==> src/rtl/port_tx_ctrl.sv <==
// Output-port transmit controller. It pops flits from a first-word-fall-through FIFO and holds the
// switch grant for a whole packet. Each flit goes out over a 4-phase req/ack link.
module port_tx_ctrl #(
  parameter int FLIT_W = 18,
  parameter int CNT_W  = 16
) (
  input  logic              clk,
  input  logic              rst_n,
  input  logic              fifo_empty,
  input  logic [FLIT_W-1:0] fifo_rd_data,
  output logic              fifo_rd_en,
  output logic              arb_req,
  input  logic              arb_grant,
  output logic [FLIT_W-1:0] link_data,
  output logic              link_req,
  input  logic              link_ack,
  output logic              err_pulse,
  output logic [CNT_W-1:0]  pkt_cnt
);

  typedef enum logic [2:0] {IDLE, ARB, LOAD, SEND, RELEASE, WAIT} state_t;

  state_t      state, next_state;
  logic [1:0]  ftype;
  logic        is_start, is_end, last, orphan;

  // type 01 = head, 11 = single (packet start); 10 = tail, 11 = single (packet end)
  assign ftype    = fifo_rd_data[FLIT_W-1:FLIT_W-2];
  assign is_start = ftype[0];
  assign is_end   = ftype[1];
  assign orphan   = (state == IDLE) && !fifo_empty && !is_start;

  always_ff @(posedge clk or negedge rst_n) begin
    if (!rst_n) state <= IDLE;
    else        state <= next_state;
  end

  always_comb begin
    next_state = state;
    case (state)
      IDLE:    if (!fifo_empty && is_start) next_state = ARB;
      ARB:     if (arb_grant) next_state = LOAD;
      LOAD:    next_state = SEND;
      SEND:    if (link_ack) next_state = RELEASE;
      RELEASE: if (!link_ack) begin
                 if (last)             next_state = IDLE;
                 else if (!fifo_empty) next_state = LOAD;
                 else                  next_state = WAIT;
               end
      WAIT:    if (!fifo_empty) next_state = LOAD;
      default: next_state = IDLE;
    endcase
  end

  always_comb begin
    fifo_rd_en = (state == LOAD) || orphan;
    err_pulse  = orphan;
  end

  // Registered outputs are driven from next_state. They then line up with the state they belong to.
  always_ff @(posedge clk or negedge rst_n) begin
    if (!rst_n) begin
      arb_req   <= 1'b0;
      link_req  <= 1'b0;
      link_data <= '0;
      last      <= 1'b0;
      pkt_cnt   <= '0;
    end else begin
      arb_req  <= (next_state != IDLE);
      link_req <= (next_state == SEND);
      if (state == LOAD) begin
        link_data <= fifo_rd_data;
        last      <= is_end;
      end
      if (state == RELEASE && !link_ack && last)
        pkt_cnt <= pkt_cnt + CNT_W'(1);
    end
  end

endmodule

==> config.mk <==
export PLATFORM = asap7
export DESIGN_NAME = port_tx_ctrl
export DESIGN_NICKNAME = d
export VERILOG_FILES = /design/src/rtl/port_tx_ctrl.sv
export SDC_FILE = /design/constraint.sdc
export NUM_CORES = 1
export LEC_CHECK = 0
export BUFFER_PORTS_ARGS = -buffer_cell BUFx2_ASAP7_75t_R
export CORE_MARGIN = 1
export CORE_UTILIZATION = 40
export CORNER = BC
export DETAILED_ROUTE_END_ITERATION = 12
export PLACE_DENSITY = 0.65
export SYNTH_ARGS = -nofsm -noshare
export SYNTH_HDL_FRONTEND = slang
export SYNTH_SLANG_ARGS = --single-unit
==> constraint.sdc <==
# times in ps, capacitances in fF
create_clock -name clk -period 380 [get_ports clk]
set_input_delay 0 -clock clk [delete_from_list [all_inputs] [get_ports clk]]
set_output_delay 0 -clock clk [all_outputs]
set_load 1 [all_outputs]
== Yosys cells after proc, flatten, opt, wreduce, memory -nomap -nowiden ==
Index checks and enable logic that the tools add are counted.
Storage, ports and cells
  flip-flop bits (word level): 40
  latch bits: 0
  bits in writable memories: 0
  bits in read-only memories: 0
  bits of input ports: 23
  output and inout bits: 38
  logic and storage cells: 32
  memories kept: 0
Cells by class
  add/sub/neg operators: 1
  multipliers: 0
  divide/modulo/power cells: 0
  order comparisons: 0
  equal/unequal tests: 6
  shift operators: 0
  multiplexer cells: 8
  bitwise gates (word level): 0
  reduce and logical (&&, ||, !) cells: 11
Operators with widths (count)
  $mux 3: 7
  $pmux 3 s6: 1
  $add 16x1->16 const B: 1
  $eq 3x2->1 const B: 3
  $eq 3x3->1 const B: 2
  $logic_and 1x1->1: 5
  $eq 3x1->1 const B: 1
  $logic_not 1->1: 3
  $logic_not 3->1: 1
  $reduce_bool 3->1: 1
  $logic_or 1x1->1: 1

== Logic depth before layout (Yosys ltp) ==
Gate-level depths: netlist of run 1.
  word-level depth: 5
  depth in mapped cells: 6
  depth with buffers taken out: 5

== Worst setup path before layout of run 1 ==
No wires, ideal clock.
  path kind: register to register
  from: register state[0]
  to: register pkt_cnt[14]
  library setup time: 14.7 ps
  arrival time: 191.9 ps
  data required time: 365.3 ps
  path slack: 173.4 ps
  cell stages (with the launch flop): 7
  path buffers: 1
  period minus slack after synthesis: 206.6 ps
  cell sequence: DFFASRHQNx1 INVx4 OR5x1 BUFx3 OR4x1 OR3x1 XNOR2x2
On the way
  cells in the longest elaborated chain, start to end: 3
Ends and longest elaborated chain
  start: declaration: line 23  | state_t state, next_state;
  start signal: assignment: line 35  | else state <= next_state;
  $eq 3x3->1: line 75  | if (state == RELEASE && !link_ack && last)
  $logic_and 1x1->1 (2 in a row): line 75
  end signal: assignment: line 76  | pkt_cnt <= pkt_cnt + CNT_W'(1);
  end: declaration: line 18  | output logic [CNT_W-1:0] pkt_cnt
Every way passes these cells.
A chain may end at the register's enable or synchronous reset.

== Worst setup path after layout of run 1 ==
Ends and elaborated chain as after synthesis.

==> results of run 1 <==
worst register-to-register path, delay by kind of cell (launching register included):
family                 cells  stage delay [ps]
AND/OR/NAND/NOR            3              119
flip-flops                 1               62
XOR/XNOR                   1               21
buffers and inverters      1               12
stage by stage:
stage	total power [mW]	hold slack, ps	setup slack [ps]	instance area (µm²)	instances
after floorplan	0.472	-16.9	173	28.5	221
after global routing	0.728	1.25	148	39.4	404
after CTS	0.701	1.17	154	39.4	404
after detailed placement	0.550	14.9	158	34.2	335
final	0.700	0.904	152	39.4	404
after global placement	0.547	14.7	161	34.2	335
routing by layer:
layer | vias to the layer above | part of all wire, % | track usage [%]
M7 | - | 0 | 0
M6 | 0 | 0 | 0
M5 | 0 | 9.7 | 3.78
M4 | 56 | 7.1 | 2.14
M3 | 118 | 50 | 13.8
M2 | 1105 | 33 | 13.3
M1 | 845 | - | -
logic make-up after synthesis:
| family | after synthesis | synth area share, % |
|---|---|---|
| XOR/XNOR | 15 | 9.01 |
| flip-flops | 39 | 55.0 |
| AO/OA/AOI/OAI | 27 | 9.34 |
| other | 1 | 0.163 |
| AND/OR/NAND/NOR | 51 | 17.3 |
| buffers and inverters | 50 | 9.17 |
final cells by class:
class,count,area share [%]
multi-input combinational,93,24.3
sequential,39,37.5
tap,60,4.44
tie,39,4.33
inverter,43,4.92
clock buffer,8,1.89
timing repair buffer,122,22.6
what timing repair did:
action,CTS,global route
hold buffers,61,0
hold endpoints to repair,62,0
endpoints found under the setup margin,0,0
final timing paths:
check                                             start                  endpoint  cells after the start
worst min register to register  pkt_cnt[15]$_DFFE_PN0P_   pkt_cnt[15]$_DFFE_PN0P_                      2
min in group asynchronous                         rst_n  link_data[7]$_DFFE_PN0P_                      3
worst max-delay path                 state[0]$_DFF_PN0_   pkt_cnt[14]$_DFFE_PN0P_                      5
max in group asynchronous                         rst_n   pkt_cnt[15]$_DFFE_PN0P_                      3
worst max register to register       state[0]$_DFF_PN0_   pkt_cnt[14]$_DFFE_PN0P_                      5
worst min-delay path                         fifo_empty        state[0]$_DFF_PN0_                      4
registers in the layout, summed over array words and instances, names as in the netlist:
register   count
link_data     17
link_req       1
state          3
pkt_cnt       16
arb_req        1
last           1
where the power goes:
part / switching, mW / internal [mW] / total, mW
logic: 0.143 / 0.194 / 0.336
clock network: 0.0494 / 0.0421 / 0.0916
registers: 0.0514 / 0.220 / 0.272
cells in the final DEF, fill, tap and decap left out:
master	instances
DFFASRHQNx1	39
INVx1	41
AND2x2	2
OR5x1	1
NOR2x1	20
XNOR2x2	14
BUFx3	1
OA211x2	2
AO32x1	2
AND4x1	1
INVx2	1
INVx4	1
AO21x1	22
TIEHIx1	39
OR4x1	7
OAI21x1	1
BUFx12	1
XNOR2x1	1
AND5x1	1
OR2x2	4
AND3x1	5
NAND2x1	1
OR3x1	9
BUFx2	128
==> results.sh, run 1 <==
export IMPL_cts_buffers_inserted=5
export IMPL_syn_avg_cell_area_um2=0.147
export IMPL_crit_chain="INVx4 -> OR5x1 -> OR4x1 -> OR3x1 -> XNOR2x2"
export IMPL_synth_most_common_cell="INVx1"
export IMPL_place_congestion=0.529
export IMPL_start_util_pct=40.7
export IMPL_htree_levels=2
export IMPL_vias=2124
export IMPL_path_max_fanout=8
export IMPL_wl_um=534
export IMPL_synth_cell_types=23
export IMPL_max_freq_ghz=4.38
export IMPL_die_height_um=10.2
export IMPL_ys_dominant_reg_cell="DFFASRHQNx1"
export IMPL_grt_max_degree=40
export IMPL_slew_headroom_pct=58.3
export IMPL_tritoncts="built"
export IMPL_fp_dieW_um=10.2
export IMPL_synthesis_area_um2=26.9
export IMPL_setup_viol=0
export IMPL_utilization_pct=59.6
export IMPL_ios=61
export IMPL_min_period_ps=228
export IMPL_wl_per_cell_um=1.32
export IMPL_postCtsSetupBuffers=0
export IMPL_clk_pin_slew_ps=27
export IMPL_crit_path_top_delay_cell="DFFASRHQNx1"
export IMPL_finClkSkew_ps=4.76
export IMPL_rsz0062_at_grt="no"
export IMPL_gr_total_overflow=0
export IMPL_synthTopCellsByArea="DFFASRHQNx1 (55%), XNOR2x2 (8.4%), AO21x1 (7.2%), INVx1 (6.7%), NOR2x1 (6.5%)"
export IMPL_drt_pass1_iterations=3
export IMPL_antenna_cells=0
export IMPL_place_detailed_hpwl_um=362
export IMPL_path_class="reg2reg"
export IMPL_areaGrowthSynthToFinish_pct=46.7
export IMPL_fin_crit_sh_pct=60.0
export IMPL_powerDensity_nw_per_um2=17800
export IMPL_ant_nets=0
export IMPL_portBuffers=60
export IMPL_die_area_um2=104
export IMPL_multiInputGateArea_um2=9.56
export IMPL_ys_ff_latch=39
export IMPL_end_kind="flop"
export IMPL_insertion_delay_ps=40
export IMPL_fin_setup_tns_ps=0
export IMPL_root_buffer="BUFx2"
export IMPL_tightest_slew_ps=133
export IMPL_async_flop_share_pct=100
export IMPL_wl_m2_um=177
export IMPL_critPathRequiredTime_ps=405
export IMPL_r2r_slack_ps=152
export IMPL_ctsResizeCount=0
export IMPL_ys_seq_area_share_pct=55.0
export IMPL_cp_start_kind="flop"
export IMPL_fillers=382
export IMPL_wl_m3_um=266
export IMPL_grt_use_total_pct=6.74
export IMPL_seqCellArea_um2=14.8
export IMPL_synth_warnings=1
export IMPL_vdd_drop_max_v=0.00360
export IMPL_syn_inst=183
export IMPL_drt_vias_per_instance=5.26
export IMPL_slowest_delay_ps=62
export IMPL_drive_above_1_share_pct=44.8
export IMPL_synth_commonest_cells="INVx1 (41), DFFASRHQNx1 (39), AO21x1 (22), NOR2x1 (20), XNOR2x2 (14)"
export IMPL_cts_sinks=39
export IMPL_crit_family="simple AND/OR/NAND/NOR gates"
export IMPL_core_um2=66.0
export IMPL_cts_buffer_depth=2
export IMPL_drv_cap=0
export IMPL_fin_nets=366
export IMPL_yosysTopAreaCellShare_pct=55.0
export IMPL_synth_largest_area_cell="DFFASRHQNx1"
export IMPL_outcome="finished clean"
export IMPL_grt_pass1_vias=2154
export IMPL_finalHoldViolations=0
export IMPL_slew_viol_final=0
export IMPL_wl_m4_um=38
export IMPL_hold_class="in2reg"
export IMPL_arrival_ps=253
export IMPL_drt_iter0_drc=17
export IMPL_grt_first_pass_wirelength_um=891
export IMPL_critical_path_buf_inv_count=1
export IMPL_total_leakage_power_nw=18.1
export IMPL_route_detailed_drc=0
export IMPL_row_count=30
No activity file was read; power rests on OpenSTA's default activity.
==> run 2, diff against run 1 <==
==> constraint.sdc (replaced) <==
# times in ps, capacitances in fF
create_clock -name clk -period 221 [get_ports clk]
set_input_delay 0 -clock clk [delete_from_list [all_inputs] [get_ports clk]]
set_output_delay 0 -clock clk [all_outputs]
set_load 1 [all_outputs]
==> results.sh, run 2 (synthesis gave the netlist of run 1 again) <==
export IMPL_critPathRequiredTime_ps=248
export IMPL_cp_start_kind="flop"
export IMPL_die_area_um2=104
export IMPL_final_cell_mix="BUFx2 (126), INVx1 (41), DFFASRHQNx1 (39), TIEHIx1 (39), AO21x1 (22)"
export IMPL_pwr_share_clk_pct=14.0
export IMPL_powerDensity_nw_per_um2=31000
export IMPL_grt_first_pass_wirelength_um=845
export IMPL_crit_path_top_delay_cell="DFFASRHQNx1"
export IMPL_p_sw_share_pct=34.4
export IMPL_drive_above_1_share_pct=45.4
export IMPL_grt_use_total_pct=6.41
export IMPL_largest_register="link_data"
export IMPL_die_height_um=10.2
export IMPL_wl_m3_um=264
export IMPL_final_cells=408
export IMPL_fin_area_um2=39.9
export IMPL_ant_nets=0
export IMPL_path_class="reg2reg"
export IMPL_intPower_mw=0.810
export IMPL_final_common_cell="BUFx2"
export IMPL_slew_viol_final=0
export IMPL_portBuffers=60
export IMPL_insertion_delay_ps=39
export IMPL_hold_class="in2reg"
export IMPL_slew_headroom_pct=60.3
export IMPL_crit_path_end="pkt_cnt[7]$_DFFE_PN0P_"
export IMPL_setup_viol=0
export IMPL_postPlaceCellArea_um2=34.6
export IMPL_clk_pin_slew_ps=27
export IMPL_tritoncts="built"
export IMPL_timing_rr_end="pkt_cnt[7]$_DFFE_PN0P_"
export IMPL_place_congestion=0.527
export IMPL_start_util_pct=40.7
export IMPL_tightest_slew_ps=127
export IMPL_rsz0062_at_grt="no"
export IMPL_max_freq_ghz=4.79
export IMPL_areaGrowthSynthToFinish_pct=48.6
export IMPL_vdd_drop_max_v=0.00812
export IMPL_power_frac_comb_pct=49.3
export IMPL_antenna_cells=0
export IMPL_slowest_delay_ps=56
export IMPL_numPlacedInstances=339
export IMPL_finalHoldViolations=0
export IMPL_cts_buffers_inserted=5
export IMPL_crit_chain="INVx2 -> OR5x1 -> BUFx3 -> OR2x2 -> OR4x1 -> XNOR2x2"
export IMPL_path_max_fanout=6
export IMPL_r2r_cells=6
export IMPL_wl_um=515
export IMPL_place_detailed_hpwl_um=357
export IMPL_largest_reg_flops=17
export IMPL_grt_pass1_vias=2071
export IMPL_drv_cap=0
export IMPL_end_kind="flop"
export IMPL_hold_buffers=61
export IMPL_min_period_ps=209
export IMPL_drt_iter0_drc=44
export IMPL_wl_m4_um=34
export IMPL_route_detailed_drc=0
export IMPL_fp_dieW_um=10.2
export IMPL_largest_registers="link_data: 17 flops, pkt_cnt: 16 flops, state: 3 flops"
export IMPL_fin_crit_sh_pct=94.4
export IMPL_drt_vias_per_instance=5.17
export IMPL_core_um2=66.0
export IMPL_drt_pass1_iterations=2
export IMPL_wl_m2_um=173
export IMPL_p_switching_mw=0.425
export IMPL_gr_total_overflow=0
export IMPL_cts_sinks=39
export IMPL_htree_levels=2
export IMPL_ctsResizeCount=0
export IMPL_wl_per_cell_um=1.26
export IMPL_fin_nets=370
export IMPL_row_count=30
export IMPL_finClkSkew_ps=3.94
export IMPL_cts_buffer_depth=2
export IMPL_critPathLaunch="state[1]$_DFF_PN0_"
export IMPL_r2r_slack_ps=12
export IMPL_arrival_ps=236
export IMPL_vias=2110
export IMPL_grt_max_degree=40
export IMPL_root_buffer="BUFx2"
export IMPL_ios=61
export IMPL_postCtsSetupBuffers=0
export IMPL_total_leakage_power_nw=18.7
export IMPL_timing_rr_start="state[1]$_DFF_PN0_"
export IMPL_pwr_share_seq_pct=36.8
export IMPL_outcome="finished clean"
export IMPL_fin_setup_tns_ps=0
## run 2: cell types whose count changed in the layout (fill, tap and decap cells not counted), sizes merged
cell	change
BUF	+3
INV	+1
## run 2: power groups by stage
| stage | clock [mW] | sequential (mW) | combinational [mW] |
|---|---|---|---|
| final | 0.173 | 0.454 | 0.608 |
| after global routing | 0.184 | 0.461 | 0.640 |
| after CTS | 0.177 | 0.454 | 0.608 |
| after detailed placement | 0 | 0.462 | 0.499 |
| after global placement | 0 | 0.460 | 0.500 |
| after floorplan | 0 | 0.460 | 0.352 |
## run 2: per-stage QoR
stage	hold slack (ps)	utilization [%]	power, mW	setup WS [ps]
after floorplan	-16.9	-	0.812	14.4
after global placement	14.7	52.4	0.960	18.5
after detailed placement	14.9	52.4	0.961	16.3
after CTS	1.64	60.4	1.24	12.8
after global routing	0.474	60.4	1.28	8.13
final	2.28	60.4	1.24	12.4
## run 2: routing by layer
| layer | vias to the layer above | share of wire, % | global-route usage, % |
|---|---|---|---|
| M7 | - | 0 | 0 |
| M6 | 0 | 0 | 0 |
| M5 | 0 | 8.2 | 3.11 |
| M4 | 53 | 6.6 | 2.10 |
| M3 | 96 | 51 | 13.7 |
| M2 | 1108 | 34 | 12.4 |
| M1 | 853 | - | - |
## run 2: cell type report
class / count / area, µm²
well taps: 60 / 1.75
repair buffers: 126 / 9.32
clock buffers: 7 / 0.773
inverters: 43 / 1.94
tie cells: 39 / 1.71
flip-flops and latches: 39 / 14.8
multi-input cells: 93 / 9.56
clock inverters: 1 / 0.0729
fillers: 380 / 26.1
## run 2: how the worst min path moves through the flow
stage / startpoint / end / slack (ps) / depth (start not counted)
2_1_floorplan: rst_n / arb_req$_DFF_PN0_ / -17 / 0
3_5_place_dp: fifo_rd_data[15] / link_data[15]$_DFFE_PN0P_ / 15 / 2
5_1_grt: fifo_empty / state[0]$_DFF_PN0_ / 0.5 / 4
4_1_cts: fifo_empty / state[0]$_DFF_PN0_ / 2 / 4
6_report: fifo_empty / state[0]$_DFF_PN0_ / 2 / 4
3_3_place_gp: fifo_rd_data[15] / link_data[15]$_DFFE_PN0P_ / 15 / 2
## run 2: worst max-delay path, delay by kind of cell, from the launching register on
| kind | cells | cell delay [ps] |
|---|---|---|
| simple gates | 3 | 87 |
| xor+xnor | 1 | 21 |
| flops | 1 | 56 |
| buf+inv | 2 | 33 |
==> run 3, diff against run 2 <==
--- a/config.mk
+++ b/config.mk
@@ -9,6 +9,7 @@
 export CORE_MARGIN = 1
 export CORE_UTILIZATION = 40
 export CORNER = BC
+export CTS_BUF_LIST = BUFx2_ASAP7_75t_R BUFx4_ASAP7_75t_R BUFx8_ASAP7_75t_R
 export DETAILED_ROUTE_END_ITERATION = 12
 export PLACE_DENSITY = 0.65
 export SYNTH_ARGS = -nofsm -noshare
==> results.sh, run 3 (synthesis gave the netlist of run 1 again) <==
export IMPL_cts_sinks=39
export IMPL_wl_per_cell_um=1.27
export IMPL_postPlaceCellArea_um2=34.6
export IMPL_arrival_ps=236
export IMPL_min_from="fifo_empty"
export IMPL_largest_register="link_data"
export IMPL_drt_pass1_iterations=2
export IMPL_max_freq_ghz=4.80
export IMPL_ant_nets=0
export IMPL_root_buffer="BUFx2"
export IMPL_hold_depth=4
export IMPL_cp_start_kind="flop"
export IMPL_die_area_um2=104
export IMPL_p_total_mw=1.21
export IMPL_finClkSkew_ps=3.98
export IMPL_setup_slack_ps=12.5
export IMPL_grt_use_total_pct=6.47
export IMPL_row_count=30
export IMPL_drive_above_1_share_pct=45.4
export IMPL_r2r_cells=6
export IMPL_start_util_pct=40.7
export IMPL_timing_rr_end="pkt_cnt[7]$_DFFE_PN0P_"
export IMPL_outcome="finished clean"
export IMPL_route_detailed_drc=0
export IMPL_cts_buffers_inserted=5
export IMPL_vias=2115
export IMPL_end_kind="flop"
export IMPL_seqCellArea_um2=14.8
export IMPL_drt_iter0_drc=38
export IMPL_wl_um=518
export IMPL_tritoncts="built"
export IMPL_core_um2=66.0
export IMPL_fin_area_um2=39.7
export IMPL_crit_path_top_delay_cell="DFFASRHQNx1"
export IMPL_final_common_cell="BUFx2"
export IMPL_powerDensity_nw_per_um2=30400
export IMPL_htree_levels=2
export IMPL_fin_nets=370
export IMPL_setup_viol=0
export IMPL_slew_viol_final=0
export IMPL_final_cell_mix="BUFx2 (126), INVx1 (41), DFFASRHQNx1 (39), TIEHIx1 (39), AO21x1 (22)"
export IMPL_fin_crit_sh_pct=94.3
export IMPL_gr_total_overflow=0
export IMPL_timing_rr_start="state[1]$_DFF_PN0_"
export IMPL_path_class="reg2reg"
export IMPL_drt_vias_per_instance=5.18
export IMPL_critical_path_buf_inv_count=2
export IMPL_crit_family="simple AND/OR/NAND/NOR gates"
export IMPL_largest_reg_flops=17
export IMPL_crit_chain="INVx2 -> OR5x1 -> BUFx3 -> OR2x2 -> OR4x1 -> XNOR2x2"
export IMPL_hold_ws_ps=2.61
export IMPL_min_period_ps=208
export IMPL_critPathRequiredTime_ps=248
export IMPL_place_detailed_hpwl_um=357
export IMPL_slew_headroom_pct=60.3
export IMPL_fin_setup_tns_ps=0
export IMPL_drv_cap=0
export IMPL_critPathLaunch="state[1]$_DFF_PN0_"
export IMPL_antenna_cells=0
export IMPL_slowest_delay_ps=56
export IMPL_largest_registers="link_data: 17 flops, pkt_cnt: 16 flops, state: 3 flops"
export IMPL_rsz0062_at_grt="no"
export IMPL_finalHoldViolations=0
export IMPL_clk_pin_slew_ps=27
export IMPL_place_congestion=0.527
export IMPL_path_max_fanout=6
export IMPL_ios=61
export IMPL_hold_class="in2reg"
export IMPL_hold_path_end="state[0]$_DFF_PN0_"
export IMPL_r2r_slack_ps=13
export IMPL_fp_dieW_um=10.2
export IMPL_total_leakage_power_nw=18.5
export IMPL_grt_pass1_vias=2079
export IMPL_insertion_delay_ps=39
export IMPL_fillers=381
export IMPL_vdd_drop_max_v=0.00802
export IMPL_multiInputGateArea_um2=9.56
export IMPL_grt_max_degree=40
export IMPL_cts_buffer_depth=2
export IMPL_tightest_slew_ps=127
export IMPL_portBuffers=60
export IMPL_areaGrowthSynthToFinish_pct=47.9
export IMPL_die_height_um=10.2
export IMPL_grt_first_pass_wirelength_um=852
export IMPL_pre_cts_ws_ps=16.3
==> run 3: changes by cell type in the layout (fill, tap and decap cells not counted) <==
cell	before	now
BUFx12	1	0
INVx2	1	2
==> run 3: power by group <==
part           switching [mW]  internal (mW)  leakage [nW]
Combinational           0.262          0.347          13.6
Sequential             0.0750          0.379          4.52
Clock                  0.0883         0.0550         0.451
==> run 3: timing repair <==
item	in CTS	in global routing
setup buffers	0	0
hold endpoints to repair	62	0
gates resized for setup	0	0
hold buffers	61	0
==> run 3: metal layers <==
layer	track usage, %	routed length [µm]	share of wire (%)
M7	0	0	0
M2	12.6	179	35
M4	2.10	30	5.8
M3	13.7	266	51
M6	0	0	0
M5	3.23	42	8.1
==> run 3: worst min-delay path, cell delays in order <==
cell and delay (ps):
BUFx2 10, BUFx2 14, AO32x1 17, AO21x1 15
==> run 3: cell type report <==
type / instances / share of cell area [%]
Clock buffer: 6 / 1.36
Clock inverter: 2 / 0.330
Inverter: 43 / 4.88
Multi-Input combinational cell: 93 / 24.1
Sequential cell: 39 / 37.2
Tap cell: 60 / 4.40
Tie cell: 39 / 4.29
Timing Repair Buffer: 126 / 23.4
==> run 3: through the flow <==
| stage | utilization [%] | std cells |
|---|---|---|
| 6_report | 60.2 | 408 |
| 4_1_cts | 60.2 | 408 |
| 3_3_place_gp | 52.4 | 339 |
| 2_1_floorplan | - | 221 |
| 3_5_place_dp | 52.4 | 339 |
| 5_1_grt | 60.2 | 408 |
==> run 3: how the worst max path moves through the flow <==
stage	to	slack (ps)	cells past startpoint
after floorplan	pkt_cnt[14]$_DFFE_PN0P_	14	6
after global placement	pkt_cnt[7]$_DFFE_PN0P_	19	6
after detailed placement	pkt_cnt[7]$_DFFE_PN0P_	16	6
after CTS	pkt_cnt[7]$_DFFE_PN0P_	13	6
after global routing	pkt_cnt[7]$_DFFE_PN0P_	8	6
final	pkt_cnt[7]$_DFFE_PN0P_	13	6
